File: src/rtl/pbw_pkg.sv
// pbw_pkg: shared types and helpers for the packet burst writer.
//   pbw_state_e : control FSM states
//   be_mask()   : byteenable pattern for the final beat of a packet
package pbw_pkg;

  typedef enum logic [2:0] {
    IDLE  = 3'd0,
    CHECK = 3'd1,
    SETUP = 3'd2,
    BURST = 3'd3,
    DONE  = 3'd4
  } pbw_state_e;

  // Widest byteenable the helper can build (DW up to 1024 bits).
  localparam int unsigned MAX_BE_W = 128;

  // Low (len mod bytes) lanes set; all lanes set when the packet ends on a
  // word boundary. Callers cast the result down to their own lane count.
  function automatic logic [MAX_BE_W-1:0] be_mask(input int unsigned len,
                                                  input int unsigned bytes);
    int unsigned rem;
    rem = len % bytes;
    if (rem == 32'd0) begin
      be_mask = {MAX_BE_W{1'b1}};
    end else begin
      be_mask = (MAX_BE_W'(1'b1) << rem) - MAX_BE_W'(1'b1);
    end
  endfunction

endpackage

File: src/rtl/pbw_prefetch.sv
// pbw_prefetch: 2-entry valid/ready skid buffer between the FIFO read port
// and the Avalon write-data register.
//   clk, reset            : clock, asynchronous active-low reset
//   in_valid/in_ready/in_data    : upstream (FIFO read data) side
//   out_valid/out_ready/out_data : downstream (write-data stage) side
//   count                 : current occupancy, used for read-ahead accounting
module pbw_prefetch
#(
  parameter int DW = 32
) (
  input  logic          clk,
  input  logic          reset,
  input  logic          in_valid,
  output logic          in_ready,
  input  logic [DW-1:0] in_data,
  output logic          out_valid,
  input  logic          out_ready,
  output logic [DW-1:0] out_data,
  output logic [1:0]    count
);

  logic [DW-1:0] mem_r [2];
  logic          wr_idx_r;
  logic          rd_idx_r;
  logic [1:0]    count_r;
  logic          push_s;
  logic          pop_s;

  assign in_ready  = (count_r != 2'd2);
  assign out_valid = (count_r != 2'd0);
  assign out_data  = mem_r[rd_idx_r];
  assign count     = count_r;
  assign push_s    = in_valid && in_ready;
  assign pop_s     = out_valid && out_ready;

  // Entry storage and read/write pointers.
  always_ff @(posedge clk or negedge reset) begin
    if (!reset) begin
      mem_r[0] <= {DW{1'b0}};
      mem_r[1] <= {DW{1'b0}};
      wr_idx_r <= 1'b0;
      rd_idx_r <= 1'b0;
    end else begin
      if (push_s) begin
        mem_r[wr_idx_r] <= in_data;
        wr_idx_r        <= ~wr_idx_r;
      end
      if (pop_s) begin
        rd_idx_r <= ~rd_idx_r;
      end
    end
  end

  // Occupancy: a simultaneous push and pop leaves it unchanged.
  always_ff @(posedge clk or negedge reset) begin
    if (!reset) begin
      count_r <= 2'd0;
    end else begin
      case ({push_s, pop_s})
        2'b10:   count_r <= count_r + 2'd1;
        2'b01:   count_r <= count_r - 2'd1;
        default: count_r <= count_r;
      endcase
    end
  end

endmodule

File: src/rtl/pkt_burst_writer.sv
// pkt_burst_writer: drains one packet from the capture FIFO and writes it
// into a circular host-memory ring with Avalon-MM bursts, split at MAX_BURST
// beats and at the ring end.
//   clk, reset              : clock, asynchronous active-low reset
//   start, pkt_begin/end    : packet request (byte offsets, end exclusive)
//   ring_base/size, wr_ptr  : ring geometry and destination address
//   busy, done, err         : status; next_wr_ptr valid with done
//   fifo_rdata/empty/rd     : capture FIFO read port (1-cycle read latency)
//   avm_*                   : Avalon-MM burst write master
module pkt_burst_writer
  import pbw_pkg::*;
#(
  parameter  int DW        = 32,
  parameter  int AW        = 32,
  parameter  int MAX_BURST = 16,
  parameter  int LENW      = 16,
  localparam int BYTES     = DW / 8,
  localparam int BCW       = $clog2(MAX_BURST) + 1
) (
  input  logic             clk,
  input  logic             reset,
  input  logic             start,
  input  logic [LENW-1:0]  pkt_begin,
  input  logic [LENW-1:0]  pkt_end,
  input  logic [AW-1:0]    ring_base,
  input  logic [AW-1:0]    ring_size,
  input  logic [AW-1:0]    wr_ptr,
  output logic             busy,
  output logic             done,
  output logic             err,
  output logic [AW-1:0]    next_wr_ptr,
  input  logic [DW-1:0]    fifo_rdata,
  input  logic             fifo_empty,
  output logic             fifo_rd,
  output logic [AW-1:0]    avm_address,
  output logic [DW-1:0]    avm_writedata,
  output logic [BYTES-1:0] avm_byteenable,
  output logic             avm_write,
  output logic [BCW-1:0]   avm_burstcount,
  input  logic             avm_waitrequest
);

  localparam int LOG2B = $clog2(BYTES);
  localparam int BW    = LENW + 1;                 // beat counters
  localparam int MW    = (AW > BW) ? AW : BW;      // burst-minimum compare width

  pbw_state_e state_r, state_s;

  logic [LENW-1:0]  len_r;
  logic             bad_r;
  logic [AW-1:0]    ring_base_r, ring_size_r, cur_addr_r;
  logic [BW-1:0]    beats_r, beats_left_r, reads_r, ld_total_r;
  logic [BYTES-1:0] be_last_r;
  logic [BCW-1:0]   burst_len_r, ld_cnt_r, acc_cnt_r;

  logic             busy_r, done_r, err_r, fifo_rd_r, dv_r;
  logic [AW-1:0]    next_wr_ptr_r, avm_address_r;
  logic [DW-1:0]    avm_writedata_r;
  logic [BYTES-1:0] avm_byteenable_r;
  logic             avm_write_r;
  logic [BCW-1:0]   avm_burstcount_r;

  logic             err_s, accept_s, last_acc_s, load_s, last_load_s, rd_ok_s;
  logic [AW-1:0]    dist_s, dist_beats_s, step_s;
  logic [MW-1:0]    min_a_s, min_b_s;
  logic [BCW-1:0]   burst_s;
  logic [BW-1:0]    beats_calc_s;

  logic             pf_in_ready, pf_out_valid;
  logic [DW-1:0]    pf_out_data;
  logic [1:0]       pf_count;

  pbw_prefetch #(.DW(DW)) u_prefetch (
    .clk       (clk),
    .reset     (reset),
    .in_valid  (dv_r),
    .in_ready  (pf_in_ready),
    .in_data   (fifo_rdata),
    .out_valid (pf_out_valid),
    .out_ready (load_s),
    .out_data  (pf_out_data),
    .count     (pf_count)
  );

  assign busy           = busy_r;
  assign done           = done_r;
  assign err            = err_r;
  assign next_wr_ptr    = next_wr_ptr_r;
  assign fifo_rd        = fifo_rd_r;
  assign avm_address    = avm_address_r;
  assign avm_writedata  = avm_writedata_r;
  assign avm_byteenable = avm_byteenable_r;
  assign avm_write      = avm_write_r;
  assign avm_burstcount = avm_burstcount_r;

  assign beats_calc_s = (BW'(len_r) + BW'(BYTES - 1)) >> LOG2B;
  assign accept_s     = avm_write_r && !avm_waitrequest;
  assign last_acc_s   = (state_r == BURST) && accept_s &&
                        (acc_cnt_r == burst_len_r - BCW'(1));
  // Refill the write-data register when it is empty or draining this cycle.
  assign load_s       = (state_r == BURST) && pf_out_valid &&
                        (ld_cnt_r != burst_len_r) && (!avm_write_r || accept_s);
  assign last_load_s  = (ld_total_r == beats_r - BW'(1));
  // fifo_rd is registered, so back-to-back reads are not issued: the empty
  // flag seen here must already reflect the previous read. Room counts the
  // entry in flight (dv_r) plus the one this read will bring.
  assign rd_ok_s      = ((state_r == SETUP) || (state_r == BURST)) &&
                        !fifo_empty && !fifo_rd_r && pf_in_ready &&
                        (reads_r != beats_r) &&
                        (({1'b0, pf_count} + {2'b00, dv_r}) < 3'd2);

  // Burst length = min(MAX_BURST, beats left, beats to ring end).
  always_comb begin
    dist_s       = ring_size_r - (cur_addr_r - ring_base_r);
    dist_beats_s = dist_s >> LOG2B;
    min_a_s      = (MW'(beats_left_r) < MW'(MAX_BURST)) ? MW'(beats_left_r)
                                                        : MW'(MAX_BURST);
    min_b_s      = (MW'(dist_beats_s) < min_a_s) ? MW'(dist_beats_s) : min_a_s;
    burst_s      = BCW'(min_b_s);
    step_s       = AW'(burst_s) << LOG2B;
  end

  // FSM state register.
  always_ff @(posedge clk or negedge reset) begin
    if (!reset) begin
      state_r <= IDLE;
    end else begin
      state_r <= state_s;
    end
  end

  // FSM next-state and error strobe.
  always_comb begin
    state_s = state_r;
    err_s   = 1'b0;
    case (state_r)
      IDLE: begin
        if (start) state_s = CHECK;
        else       state_s = IDLE;
      end
      CHECK: begin
        if (bad_r) begin
          state_s = IDLE;
          err_s   = 1'b1;
        end else if (len_r == {LENW{1'b0}}) begin
          state_s = DONE;
        end else begin
          state_s = SETUP;
        end
      end
      SETUP: state_s = BURST;
      BURST: begin
        if (last_acc_s) begin
          if (beats_left_r != {BW{1'b0}}) state_s = SETUP;
          else                            state_s = DONE;
        end else begin
          state_s = BURST;
        end
      end
      DONE:    state_s = IDLE;
      default: state_s = IDLE;
    endcase
  end

  // Packet and burst bookkeeping: request latch, beat counters, ring address.
  always_ff @(posedge clk or negedge reset) begin
    if (!reset) begin
      len_r        <= {LENW{1'b0}};
      bad_r        <= 1'b0;
      ring_base_r  <= {AW{1'b0}};
      ring_size_r  <= {AW{1'b0}};
      cur_addr_r   <= {AW{1'b0}};
      beats_r      <= {BW{1'b0}};
      beats_left_r <= {BW{1'b0}};
      ld_total_r   <= {BW{1'b0}};
      be_last_r    <= {BYTES{1'b0}};
      burst_len_r  <= {BCW{1'b0}};
      ld_cnt_r     <= {BCW{1'b0}};
      acc_cnt_r    <= {BCW{1'b0}};
    end else if ((state_r == IDLE) && start) begin
      len_r       <= pkt_end - pkt_begin;
      bad_r       <= (pkt_end < pkt_begin);
      ring_base_r <= ring_base;
      ring_size_r <= ring_size;
      cur_addr_r  <= wr_ptr;
    end else if (state_r == CHECK) begin
      beats_r      <= beats_calc_s;
      beats_left_r <= beats_calc_s;
      ld_total_r   <= {BW{1'b0}};
      be_last_r    <= BYTES'(be_mask(32'(len_r), BYTES));
    end else if (state_r == SETUP) begin
      burst_len_r  <= burst_s;
      ld_cnt_r     <= {BCW{1'b0}};
      acc_cnt_r    <= {BCW{1'b0}};
      beats_left_r <= beats_left_r - BW'(burst_s);
      // A burst that reaches the ring end exactly wraps the pointer.
      cur_addr_r   <= (step_s == dist_s) ? ring_base_r : (cur_addr_r + step_s);
    end else if (state_r == BURST) begin
      if (load_s) begin
        ld_cnt_r   <= ld_cnt_r + BCW'(1);
        ld_total_r <= ld_total_r + BW'(1);
      end
      if (accept_s) begin
        acc_cnt_r <= acc_cnt_r + BCW'(1);
      end
    end
  end

  // FIFO read strobe, read-data valid tracking and per-packet read count.
  always_ff @(posedge clk or negedge reset) begin
    if (!reset) begin
      fifo_rd_r <= 1'b0;
      dv_r      <= 1'b0;
      reads_r   <= {BW{1'b0}};
    end else begin
      fifo_rd_r <= rd_ok_s;
      dv_r      <= fifo_rd_r;
      if (state_r == IDLE) begin
        reads_r <= {BW{1'b0}};
      end else if (rd_ok_s) begin
        reads_r <= reads_r + BW'(1);
      end
    end
  end

  // Avalon master outputs; data/byteenable only change on load, so they hold
  // under waitrequest.
  always_ff @(posedge clk or negedge reset) begin
    if (!reset) begin
      avm_address_r    <= {AW{1'b0}};
      avm_burstcount_r <= {BCW{1'b0}};
      avm_write_r      <= 1'b0;
      avm_writedata_r  <= {DW{1'b0}};
      avm_byteenable_r <= {BYTES{1'b0}};
    end else begin
      if (state_r == SETUP) begin
        avm_address_r    <= cur_addr_r;
        avm_burstcount_r <= burst_s;
      end
      if (load_s) begin
        avm_write_r      <= 1'b1;
        avm_writedata_r  <= pf_out_data;
        avm_byteenable_r <= last_load_s ? be_last_r : {BYTES{1'b1}};
      end else if (accept_s) begin
        avm_write_r <= 1'b0;
      end
    end
  end

  // Status outputs, registered from the next state so they align with it.
  always_ff @(posedge clk or negedge reset) begin
    if (!reset) begin
      busy_r        <= 1'b0;
      done_r        <= 1'b0;
      err_r         <= 1'b0;
      next_wr_ptr_r <= {AW{1'b0}};
    end else begin
      busy_r <= (state_s != IDLE);
      done_r <= (state_s == DONE);
      err_r  <= err_s;
      if (state_s == DONE) begin
        next_wr_ptr_r <= cur_addr_r;
      end
    end
  end

endmodule

File: config.mk
export PLATFORM = ihp-sg13g2
export DESIGN_NAME = pkt_burst_writer
export DESIGN_NICKNAME = d
export VERILOG_FILES = /design/src/rtl/pbw_pkg.sv /design/src/rtl/pbw_prefetch.sv /design/src/rtl/pkt_burst_writer.sv
export SDC_FILE = /design/constraint.sdc
export NUM_CORES = 1
export LEC_CHECK = 0
export BUFFER_PORTS_ARGS = -buffer_cell sg13g2_buf_2
export CORE_ASPECT_RATIO = 0.7
export CORE_MARGIN = 25
export CORE_UTILIZATION = 50
export CTS_BUF_LIST = sg13g2_buf_8
export DETAILED_ROUTE_END_ITERATION = 10
export GPL_ROUTABILITY_DRIVEN = 0
export PLACE_DENSITY = 0.73
export SLEW_MARGIN = 20
export SYNTH_ARGS = -nofsm -noshare
export SYNTH_HDL_FRONTEND = slang
export SYNTH_SLANG_ARGS = --single-unit
File: constraint.sdc
create_clock -name clk -period 9 [get_ports clk]
set_input_delay 0 -clock clk [delete_from_list [all_inputs] [get_ports clk]]
set_output_delay 0 -clock clk [all_outputs]
set_load 0.01 [all_outputs]
# Word-level counts from Yosys, hierarchy flattened
# Cells that the tools add are included.
[word_totals]
ff_bits = 380
out_inout_bits = 110
[classes]
add_sub_neg = 16
magnitude_cmp = 7
eq_ne = 14
n_shift = 1
muxes = 39
n_bitwise = 6
n_reduce_logical = 44
[op_table]
columns = ["operator", "n"]
rows = [
  ["32-bit 2-to-1 mux", 8],
  ["17-bit 2-to-1 mux", 9],
  ["64-bit bitwise mux", 1],
  ["32-bit subtractor", 2],
  ["5-bit 2-to-1 mux", 7],
  ["17-bit by 1-bit adder with 17-bit output (second input constant)", 2],
  ["32-bit by 7-bit adder with 32-bit output", 1],
  ["32-bit demux with 1-bit select", 1],
  ["7-bit by 32-bit equality test with 1-bit output", 1],
  ["32-bit logical NOT", 1],
  ["30-bit by 17-bit less-than comparator with 1-bit output", 1],
  ["2-bit nonzero test", 11],
  ["16-bit by 2-bit adder with 17-bit output (second input constant)", 1],
  ["17-bit equality test", 1],
  ["17-bit by 5-bit less-than comparator with 1-bit output (second input constant)", 1],
  ["17-bit by 15-bit != test with 1-bit output", 1],
  ["17-bit nonzero test", 1],
  ["17-bit by 5-bit subtractor with 17-bit output", 1],
  ["16-bit logical NOT", 1],
  ["16-bit less-than comparator", 1],
  ["15-bit by 1-bit subtractor with 16-bit output (second input constant)", 1],
  ["16-bit subtractor", 1],
  ["1-bit logical AND", 15],
  ["3-bit 2-to-1 mux", 4],
  ["other kinds (31)", 53],
]

# Logic depth before layout (Yosys ltp)
# Gate-level depths: netlist of the first run.
[logic_depth]
depth_word = 9
mapped_depth = 27
ltp_nobuf = 18

# By module
# A second synthesis of the first run with hierarchy kept.
[unflattened]
cells_unflattened = 2711
area_unflattened_um2 = 43382.7
[modules_own_cells]
columns = ["module", "instances", "cells_each", "area_per_inst_um2"]
rows = [
  ["pkt_burst_writer", 1, 2516, 37843.4],
  ["pbw_prefetch", 1, 195, 5539.4],
]

# Worst setup path before layout of the first run
# OpenSTA, ideal clock, no wires.
[synth_timing]
path_type = "reg-to-reg"
from = "register ring_base_r[14]"
to = "register beats_left_r[13]"
arrival_time_ps = 3170
required_ps = 8876
slack_ps = 5706
stages_incl_launch_ff = 27
n_path_buf = 8
synth_period_minus_slack_ps = 3294
path_cell_list = "dfrbpq_1 > buf_1 > xnor2_1 > xnor2_1 > buf_1 > mux2_1 > a221oi_1 > buf_1 > or3_1 > and4_1 > buf_1 > o21ai_1 > buf_1 > a21o_1 > a221oi_1 > nand4_1 > or4_1 > buf_4 > nor2_1 > buf_4 > mux2_1 > nor3_1 > and2_1 > buf_4 > nand3b_1 > xor2_1 > a21oi_1"
[synth_between]
elab_chain_len = 7
[synth_rtl]
columns = ["element", "line_no", "text"]
rows = [
  ["start: declaration", "pkt_burst_writer.sv:51", "logic [AW-1:0] ring_base_r, ring_size_r, cur_addr_r;"],
  ["start signal: assignment", "pkt_burst_writer.sv:170", "ring_base_r <= {AW{1'b0}};"],
  ["start signal: assignment", "pkt_burst_writer.sv:183", "ring_base_r <= ring_base;"],
  ["32-bit subtractor (2 in a row)", "pkt_burst_writer.sv:114", "dist_s = ring_size_r - (cur_addr_r - ring_base_r);"],
  ["30-bit by 17-bit less-than comparator with 1-bit output", "pkt_burst_writer.sv:118", "min_b_s = (MW'(dist_beats_s) < min_a_s) ? MW'(dist_beats_s) : min_a_s;"],
  ["5-bit 2-to-1 mux", "pkt_burst_writer.sv:118", ""],
  ["17-bit by 5-bit subtractor with 17-bit output", "pkt_burst_writer.sv:195", "beats_left_r <= beats_left_r - BW'(burst_s);"],
  ["17-bit 2-to-1 mux", "pkt_burst_writer.sv:191", "end else if (state_r == SETUP) begin"],
  ["17-bit 2-to-1 mux", "pkt_burst_writer.sv:186", "end else if (state_r == CHECK) begin"],
  ["end signal: assignment", "pkt_burst_writer.sv:174", "beats_left_r <= {BW{1'b0}};"],
  ["end signal: assignment", "pkt_burst_writer.sv:188", "beats_left_r <= beats_calc_s;"],
  ["end signal: assignment", "pkt_burst_writer.sv:195", ""],
  ["end: declaration", "pkt_burst_writer.sv:52", "logic [BW-1:0] beats_r, beats_left_r, reads_r, ld_total_r;"],
]
# Every way passes these cells. The select of a mux whose other input is x is not followed.
# A chain may end at the register's enable or synchronous reset.

# Worst setup path after layout of the first run
[layout_timing]
from = "register ring_base_r[14]"
to = "register cur_addr_r[30]"
[layout_between]
elab_chain_len = 9
word_cells_on_any_way = 10
[layout_rtl]
columns = ["element", "line_no", "text"]
rows = [
  ["32-bit subtractor * (2 in a row)", "pkt_burst_writer.sv:114", ""],
  ["30-bit by 17-bit less-than comparator with 1-bit output", "pkt_burst_writer.sv:118", ""],
  ["5-bit 2-to-1 mux", "pkt_burst_writer.sv:118", ""],
  ["32-bit by 7-bit adder with 32-bit output / 7-bit by 32-bit equality test with 1-bit output (equally long branches)", "pkt_burst_writer.sv:197", "cur_addr_r <= (step_s == dist_s) ? ring_base_r : (cur_addr_r + step_s);"],
  ["32-bit 2-to-1 mux *", "pkt_burst_writer.sv:197", ""],
  ["32-bit 2-to-1 mux *", "pkt_burst_writer.sv:191", ""],
  ["32-bit 2-to-1 mux *", "pkt_burst_writer.sv:186", ""],
  ["32-bit 2-to-1 mux *", "pkt_burst_writer.sv:180", "end else if ((state_r == IDLE) && start) begin"],
  ["end signal: assignment", "pkt_burst_writer.sv:172", "cur_addr_r <= {AW{1'b0}};"],
  ["end signal: assignment", "pkt_burst_writer.sv:185", "cur_addr_r <= wr_ptr;"],
  ["end signal: assignment", "pkt_burst_writer.sv:197", ""],
  ["end: declaration", "pkt_burst_writer.sv:51", ""],
]
# Every way passes the cells marked *; elsewhere a longest branch is shown, timed or not. The select of a mux whose other input is x is not followed.

==> impl_metrics.yaml, run 1 <==
setup_path:
  crit_family: "simple AND/OR/NAND/NOR gates"
  required_ps: 9170
  worstSetupEndpointType: "flop"
  crit_chain: "xnor2_1 -> xnor2_1 -> mux2_1 -> a221oi_1 -> or3_1 -> and4_1 -> o21ai_1 -> a21o_1 -> a221oi_1 -> nand4_1 -> or4_1 -> nor2_1 -> mux2_1 -> a21oi_2 -> buf_1 -> nand3_1 -> nor3_2 -> xnor2_1 -> o21ai_1"
  critPathMaxFanout: 8
  worstPathArrival_ps: 4540
  path_buf_inv: 1
  startpoint_type: "flop"
  path_class: "reg2reg"
  cpMostUsedCell: "xnor2_1"
  cp_slowest_cell: "or4_1"
  max_stage_delay_ps: 340
floorplanning:
  die_height_um: 292.2
  die_x_um: 396.0
  rows: 63
  coreArea_um2: 82190
  start_util_pct: 50.97
  taps: 0
  die_area_um2: 115700
  io_pins: 275
synthesis:
  synth-seq-cells: 374
  synth_nets: 2883
  synthDistinctLibCells: 35
  ys_seq_area_share_pct: 43.74
  syn_area_per_cell_um2: 15.41
  syn_inst: 2718
  synthesis.area_um2: 41890
  ys.warnings.count: 1
clocking:
  cts.repair.resized: 0
  cts-buffers-inserted: 56
  cts_buffer_depth: 3
  cts_tree: "done"
  clk_root_buffer_cell: "buf_8"
  clock_sinks: 374
  htree_levels: 3
  worstSkewPairLatency_ps: 320
  clk_pin_slew_worst_paths_ps: 30
route:
  post_drt_wl_per_cell_um: 31.75
  drt-vias-per-instance: 6.663
  route.vias.total: 20468
  route.detailed.drc: 0
  drtIter0Drc: 1302
  drt-total-wl_um: 97550
  ant_nets: 0
  drt-pass1-iter-count: 5
sta:
  fin_crit_sh_pct: 48.49
  finClkSkew_ps: 19.10
  setup_tns_ps: 0
  relSlewSlack_pct: 77.34
  rsz0062_at_grt: "no"
  clock.fmax_mhz: 229.1
  drv_slew: 0
  drv_fanout: 0
  tightestPinTransition_ps: 568.2
  timing.final.crit_period_ps: 4364
  finalSetupViolations: 0
  final-hold-violation-count: 0
pwr:
  seqPwrFrac_pct: 68.2
  power.density_nw_per_um2: 68.05
  ir_worst_vdd_v: 0.001659
  power_switching_mw: 0.4788
  swShare_pct: 14.91
  power_frac_comb_pct: 4.0
  clkPwrFrac_pct: 27.8
  leakage_nw: 2492
  intPower_mw: 2.729
global_routing:
  grt_max_degree: 9
  grt_overflow: 0
  track_usage_pct: 10.65
  antenna_found_initial: 0
  grt_pass1_vias: 20645
  grt_pass1_wl_um: 146800
cells_and_area:
  layout.nets: 3237
  syn_to_final_growth_pct: 12.61
  nFillCells: 4324
  final_area_um2: 47170
  layout_commonest_cell: "dfrbpq_1"
  antenna-diode-count: 0
  final_cell_mix: "dfrbpq_1 (374), o21ai_1 (286), buf_2 (274)"
  layout-drive-gt1-share_pct: 11.23
worst_hold_path:
  min_path_type: "in2reg"
placement:
  port-buffer-count: 274
  place_area_um2: 43290
  place_hpwl_um: 76310
status:
  status: "finished clean"
run:
  drv_cap: 0
[tightest hold or removal path: stages]
cell and delay (ps):
buf_2 70, xnor2_1 80, xnor2_1 110, o21ai_1 60
[synth_stat cells]
cell      count  area, um2
or3_1        12      152.4
buf_2        25      226.8
and2_1       58      526.2
nor2_2        4      43.55
dfrbpq_1    374      18320
and3_1       23      292.1
or2_1        31      281.2
a22oi_1      34      368.9
a221oi_1     62      899.9
inv_1        96      522.5
buf_1       289       2097
buf_8         2      47.17
nand2_1     267       1938
a21oi_1     165       1497
nand3_1      53      480.8
nor4_2        1      21.77
nand3b_1     10      127.0
inv_2         1      7.258
nor3_1       61      553.4
o21ai_1     286       2595
xnor2_1     181       2627
nor3_2        4      65.32
nor4_1       34      370.1
a21oi_2       2      29.03
a21o_1       40      508.0
or4_1         6      87.09
and4_1       16      232.2
nor2_1      175       1270
mux2_1      158       2867
nand2_2       1      10.89
nand2b_1     46      417.3
buf_4         6      87.09
nor2b_1      72      653.2
nand4_1      33      359.3
xor2_1       90       1306
[final timing paths]
check	slack (ps)	cells past startpoint	endpoint	startpoint
setup / recovery	4640	19	cur_addr_r[30]$_DFFE_PN0P_	ring_base_r[14]$_DFFE_PN0P_
hold / removal	40	4	len_r[2]$_DFFE_PN0P_	pkt_end[2]
setup reg to reg	4640	19	cur_addr_r[30]$_DFFE_PN0P_	ring_base_r[14]$_DFFE_PN0P_
hold reg to reg	240	0	dv_r$_DFF_PN0_	fifo_rd$_DFF_PN0_
max in group asynchronous	7280	8	next_wr_ptr[5]$_DFFE_PN0P_	reset
min in group asynchronous	270	2	ring_base_r[26]$_DFFE_PN0P_	reset
[routing by layer]
metal	share of wire (%)	vias to the layer above	global-route usage, %	wire length [um]
Metal5	0.23	-	0	226
Metal4	4.2	23	0.1962	4052
Metal3	47	710	18.41	46110
Metal2	48	9571	24.56	47160
Metal1	-	10164	-	-
[power groups by stage]
| stage | Sequential (mW) | Combinational [mW] | Clock (mW) |
|---|---|---|---|
| after floorplan | 2.21 | 0.0227 | 0 |
| after global placement | 2.21 | 0.0809 | 0 |
| after detailed placement | 2.21 | 0.0830 | 0 |
| after CTS | 2.19 | 0.127 | 0.897 |
| after global routing | 2.19 | 0.137 | 0.956 |
| final | 2.19 | 0.128 | 0.892 |
[what timing repair did]
action,4_1_cts,5_1_grt
hold endpoints to repair,177,0
setup buffers,0,0
hold buffers,155,0
[cells by family (layout without fill, tap and decap cells)]
group,count (synthesis),in the layout,share of synthesized area [%]
simple gates,907,907,18.82
compound gates,589,589,14.08
buf+inv,419,773,7.134
flops,374,374,43.74
xor+xnor,271,271,9.390
mux,158,158,6.844
[sequential cells by signal, indices dropped and copies added (netlist names), 4 cells and up]
name and cells:
reads_r 17, acc_cnt_r 5, ld_total_r 17, ring_base_r 32
ring_size_r 32, avm_address 32, len_r 16, beats_r 15
u_prefetch.mem_r 64, avm_writedata 32, next_wr_ptr 32, beats_left_r 17
ld_cnt_r 5, be_last_r 4, avm_burstcount 4, avm_byteenable 4
cur_addr_r 32
[metrics by stage]
stage          instances  total power [mW]  utilization (%)  hold WS, ps  setup slack [ps]
2_1_floorplan       2718             2.236                -        95.57              5706
3_3_place_gp        2859             2.293            52.67        162.5              4980
3_5_place_dp        2859             2.295            52.67        165.4              4807
4_1_cts             3072             3.215            57.40        6.573              4790
5_1_grt             3072             3.282            57.40        16.44              4402
6_report            3072             3.210            57.40        43.86              4636
[layout make-up]
cell class / count / area, um2 / area share (%)
clock inverter: 1 / 7.258 / 0.01539
timing repair buffer: 618 / 6389 / 13.54
inverter: 97 / 529.8 / 1.123
sequential: 374 / 18320 / 38.84
multi-input combinational: 1925 / 20580 / 43.63
clock buffer: 57 / 1344 / 2.850
No activity file was read; power rests on OpenSTA's default activity.
==> inputs of run 2 (changes only) <==
--- a/config.mk
+++ b/config.mk
@@ -5,6 +5,7 @@
 export SDC_FILE = /design/constraint.sdc
 export NUM_CORES = 1
 export LEC_CHECK = 0
+export ABC_AREA = 1
 export BUFFER_PORTS_ARGS = -buffer_cell sg13g2_buf_2
 export CORE_ASPECT_RATIO = 0.7
 export CORE_MARGIN = 25
@@ -12,7 +13,7 @@
 export CTS_BUF_LIST = sg13g2_buf_8
 export DETAILED_ROUTE_END_ITERATION = 10
 export GPL_ROUTABILITY_DRIVEN = 0
-export PLACE_DENSITY = 0.73
+export PLACE_DENSITY = 0.74
 export SLEW_MARGIN = 20
 export SYNTH_ARGS = -nofsm -noshare
 export SYNTH_HDL_FRONTEND = slang
==> constraint.sdc (replaced) <==
create_clock -name clk -period 4.5 [get_ports clk]
set_input_delay 0 -clock clk [delete_from_list [all_inputs] [get_ports clk]]
set_output_delay 0 -clock clk [all_outputs]
set_load 0.01 [all_outputs]
==> run 2 against run 1 <==
Effect of this change: critical endpoint is now cur_addr_r[29]$_DFFE_PN0P_; die area is 9.1% lower; highest routed layer unchanged; the flow now finishes with violations (setup timing); worst hold slack worse by 4.7 ps; flip-flop and latch count stayed put.
==> impl_metrics.yaml, run 2 <==
status:
  status: "complete, but fails checks"
  violations: "setup timing"
synthesis:
  synth_top_area_cell: "dfrbpq_1"
  synth.most_common_cell: "dfrbpq_1"
  synth_common_cells: "dfrbpq_1 (374), nand2_1 (370), o21ai_1 (318)"
  ys.warnings.count: 1
  syn_area_per_cell_um2: 14.65
  syn_inst: 2555
  ys_seq_area_share_pct: 48.96
  synth_area_leaders: "dfrbpq_1 (49%), o21ai_1 (7.7%), nand2_1 (7.2%), xnor2_1 (5.5%), nor2_1 (4.7%)"
  synthesis.area_um2: 37430
  synthDistinctLibCells: 36
  ys.flop_type: "dfrbpq_1"
  synth_top_area_share_pct: 48.96
  synth-seq-cells: 374
  synth_nets: 2720
sta:
  finalWorstSetupSlack_ps: -93.43
  clock.fmax_mhz: 217.7
  relSlewSlack_pct: 77.19
  final-hold-violation-count: 0
  drv_slew: 0
  finClkSkew_ps: 12.19
  hold_ws_ps: 39.20
  drv_fanout: 0
  timing.final.crit_period_ps: 4593
  fin_crit_sh_pct: 102.1
  rsz0062_at_grt: "yes"
  tightestPinTransition_ps: 571.8
  finalSetupViolations: 14
floorplanning:
  taps: 0
  start_util_pct: 50.56
  die_x_um: 377.0
  rows: 60
  die_area_um2: 105200
  die_height_um: 278.9
  io_pins: 275
  coreArea_um2: 74030
clocking:
  worstSkewPairLatency_ps: 310
  cts-buffers-inserted: 56
  clock_sinks: 374
  cts_buffer_depth: 3
  htree_levels: 3
  clk_root_buffer_cell: "buf_8"
  clk_pin_slew_worst_paths_ps: 40
  cts_tree: "done"
pwr:
  clkPwrFrac_pct: 11.1
  seqPwrFrac_pct: 43.7
  power_frac_comb_pct: 45.2
  intPower_mw: 10.08
  power.total_mw: 15.89
  ir_worst_vdd_v: 0.01608
  power_switching_mw: 5.811
  power.density_nw_per_um2: 355.2
  swShare_pct: 36.56
  leakage_nw: 2129
run:
  drv_cap: 0
setup_path:
  max_stage_delay_ps: 230
  critPathMaxFanout: 5
  cpMostUsedCell: "nand2_2"
  path_class: "reg2reg"
  worstSetupEndpointType: "flop"
  required_ps: 4680
  cp_slowest_cell: "dfrbpq_2"
  startpoint_type: "flop"
  worstPathArrival_ps: 4780
  rr_worst_depth: 52
route:
  route.detailed.drc: 0
  post_drt_wl_per_cell_um: 27.55
  drtIter0Drc: 1017
  ant_nets: 0
  drt-vias-per-instance: 6.105
  drt-total-wl_um: 87120
  drt-pass1-iter-count: 4
  route.vias.total: 19305
cells_and_area:
  regMostFlops: "u_prefetch.mem_r"
  final-seq-area_um2: 18330
  nFillCells: 3815
  final_cell_mix: "dfrbpq_1 (370), nand2_1 (350), o21ai_1 (318)"
  layout.nets: 3327
  finalNonFillerCells: 3162
  antenna-diode-count: 0
  syn_to_final_growth_pct: 19.56
  largest_reg_flops: 64
  multi_input_area_um2: 16340
  layout-drive-gt1-share_pct: 15.12
  final_util_pct: 60.45
  layout_commonest_cell: "dfrbpq_1"
placement:
  pre_cts_ws_ps: -174.9
  place_hpwl_um: 67760
  dpl.cell_count: 2870
  port-buffer-count: 274
global_routing:
  antenna_found_initial: 0
  grt_pass1_vias: 19288
  grt_overflow: 0
  grt_max_degree: 9
  grt_pass1_wl_um: 131100
  track_usage_pct: 10.39
worst_hold_path:
  min_path_cells: 6
  min_path_type: "in2reg"
run 2: cell count changes in the layout (fill, tap and decap cells not counted), sizes merged, moves of 26 or more:
cell / before / now
xor2: 90 / 19
and2: 58 / 5
a221oi: 62 / 5
buf: 520 / 622
o21ai: 286 / 318
or2: 31 / 2
nor2: 179 / 250
nor4: 35 / 9
xnor2: 181 / 141
nor2b: 72 / 46
nand2: 268 / 432
mux2: 158 / 44
inv: 98 / 309
run 2: layout make-up:
type	count	area share, %
clock buffer	57	3.005
clock inverter	1	0.01622
inverter	308	3.836
multi-input combinational	1714	36.52
sequential	374	40.96
timing repair buffer	708	15.66
run 2: path summary, 6_finish.rpt:
kind / slack (ps) / startpoint / to
min: 40 / pkt_begin[2] / len_r[2]$_DFFE_PN0P_
min in group asynchronous: 360 / reset / ring_base_r[6]$_DFFE_PN0P_
max: -90 / cur_addr_r[2]$_DFFE_PN0P_ / cur_addr_r[29]$_DFFE_PN0P_
max in group asynchronous: 2940 / reset / len_r[10]$_DFFE_PN0P_
min reg2reg: 260 / fifo_rd$_DFF_PN0_ / dv_r$_DFF_PN0_
max reg2reg: -90 / cur_addr_r[2]$_DFFE_PN0P_ / cur_addr_r[29]$_DFFE_PN0P_
run 2: cell families after synthesis:
| logic type | count (synthesis) | synth area share [%] |
|---|---|---|
| AOI/OAI and AO/OA | 543 | 13.70 |
| xor gates and xnor gates | 160 | 6.205 |
| buffers and inverters | 467 | 7.859 |
| DFF | 374 | 48.96 |
| muxes | 44 | 2.133 |
| and+or+nand+nor | 967 | 21.15 |
run 2: power by group through the flow:
stage	Combinational, mW	Sequential (mW)	Clock [mW]
5_1_grt	7.94	7.05	1.89
2_1_floorplan	5.02	6.68	0
3_5_place_dp	6.52	6.97	0
6_report	7.19	6.94	1.76
4_1_cts	6.78	6.93	1.78
3_3_place_gp	6.32	6.92	0
run 2: metal layers:
metal	wire length [um]	global-route usage, %	vias to the layer above
Metal5	1	0	-
Metal4	3488	0.2837	2
Metal3	39790	17.49	607
Metal2	43840	24.50	8956
Metal1	-	-	9740
run 2: what timing repair did:
item                                    CTS  global route
endpoints found under the setup margin   20            40
hold endpoints to repair                176             0
gates resized for setup                   9            53
hold buffers                            143             0
setup buffers                            36            56
pin swaps                                11            47
run 2: metrics by stage:
step / setup TNS, ps / cell area (um2)
final: -610.2 / 44750
after floorplan: 0 / 37430
after global placement: 0 / 40140
after detailed placement: -1640 / 40140
after global routing: -8310 / 44750
after CTS: -1.262 / 44120
run 2: worst max-delay path: cells and delay by family, from the launching register on:
kind	cells	cell delay, ps
simple gates	38	2730
compound gates	4	470
flops	1	230
buf+inv	8	750
xor+xnor	2	290
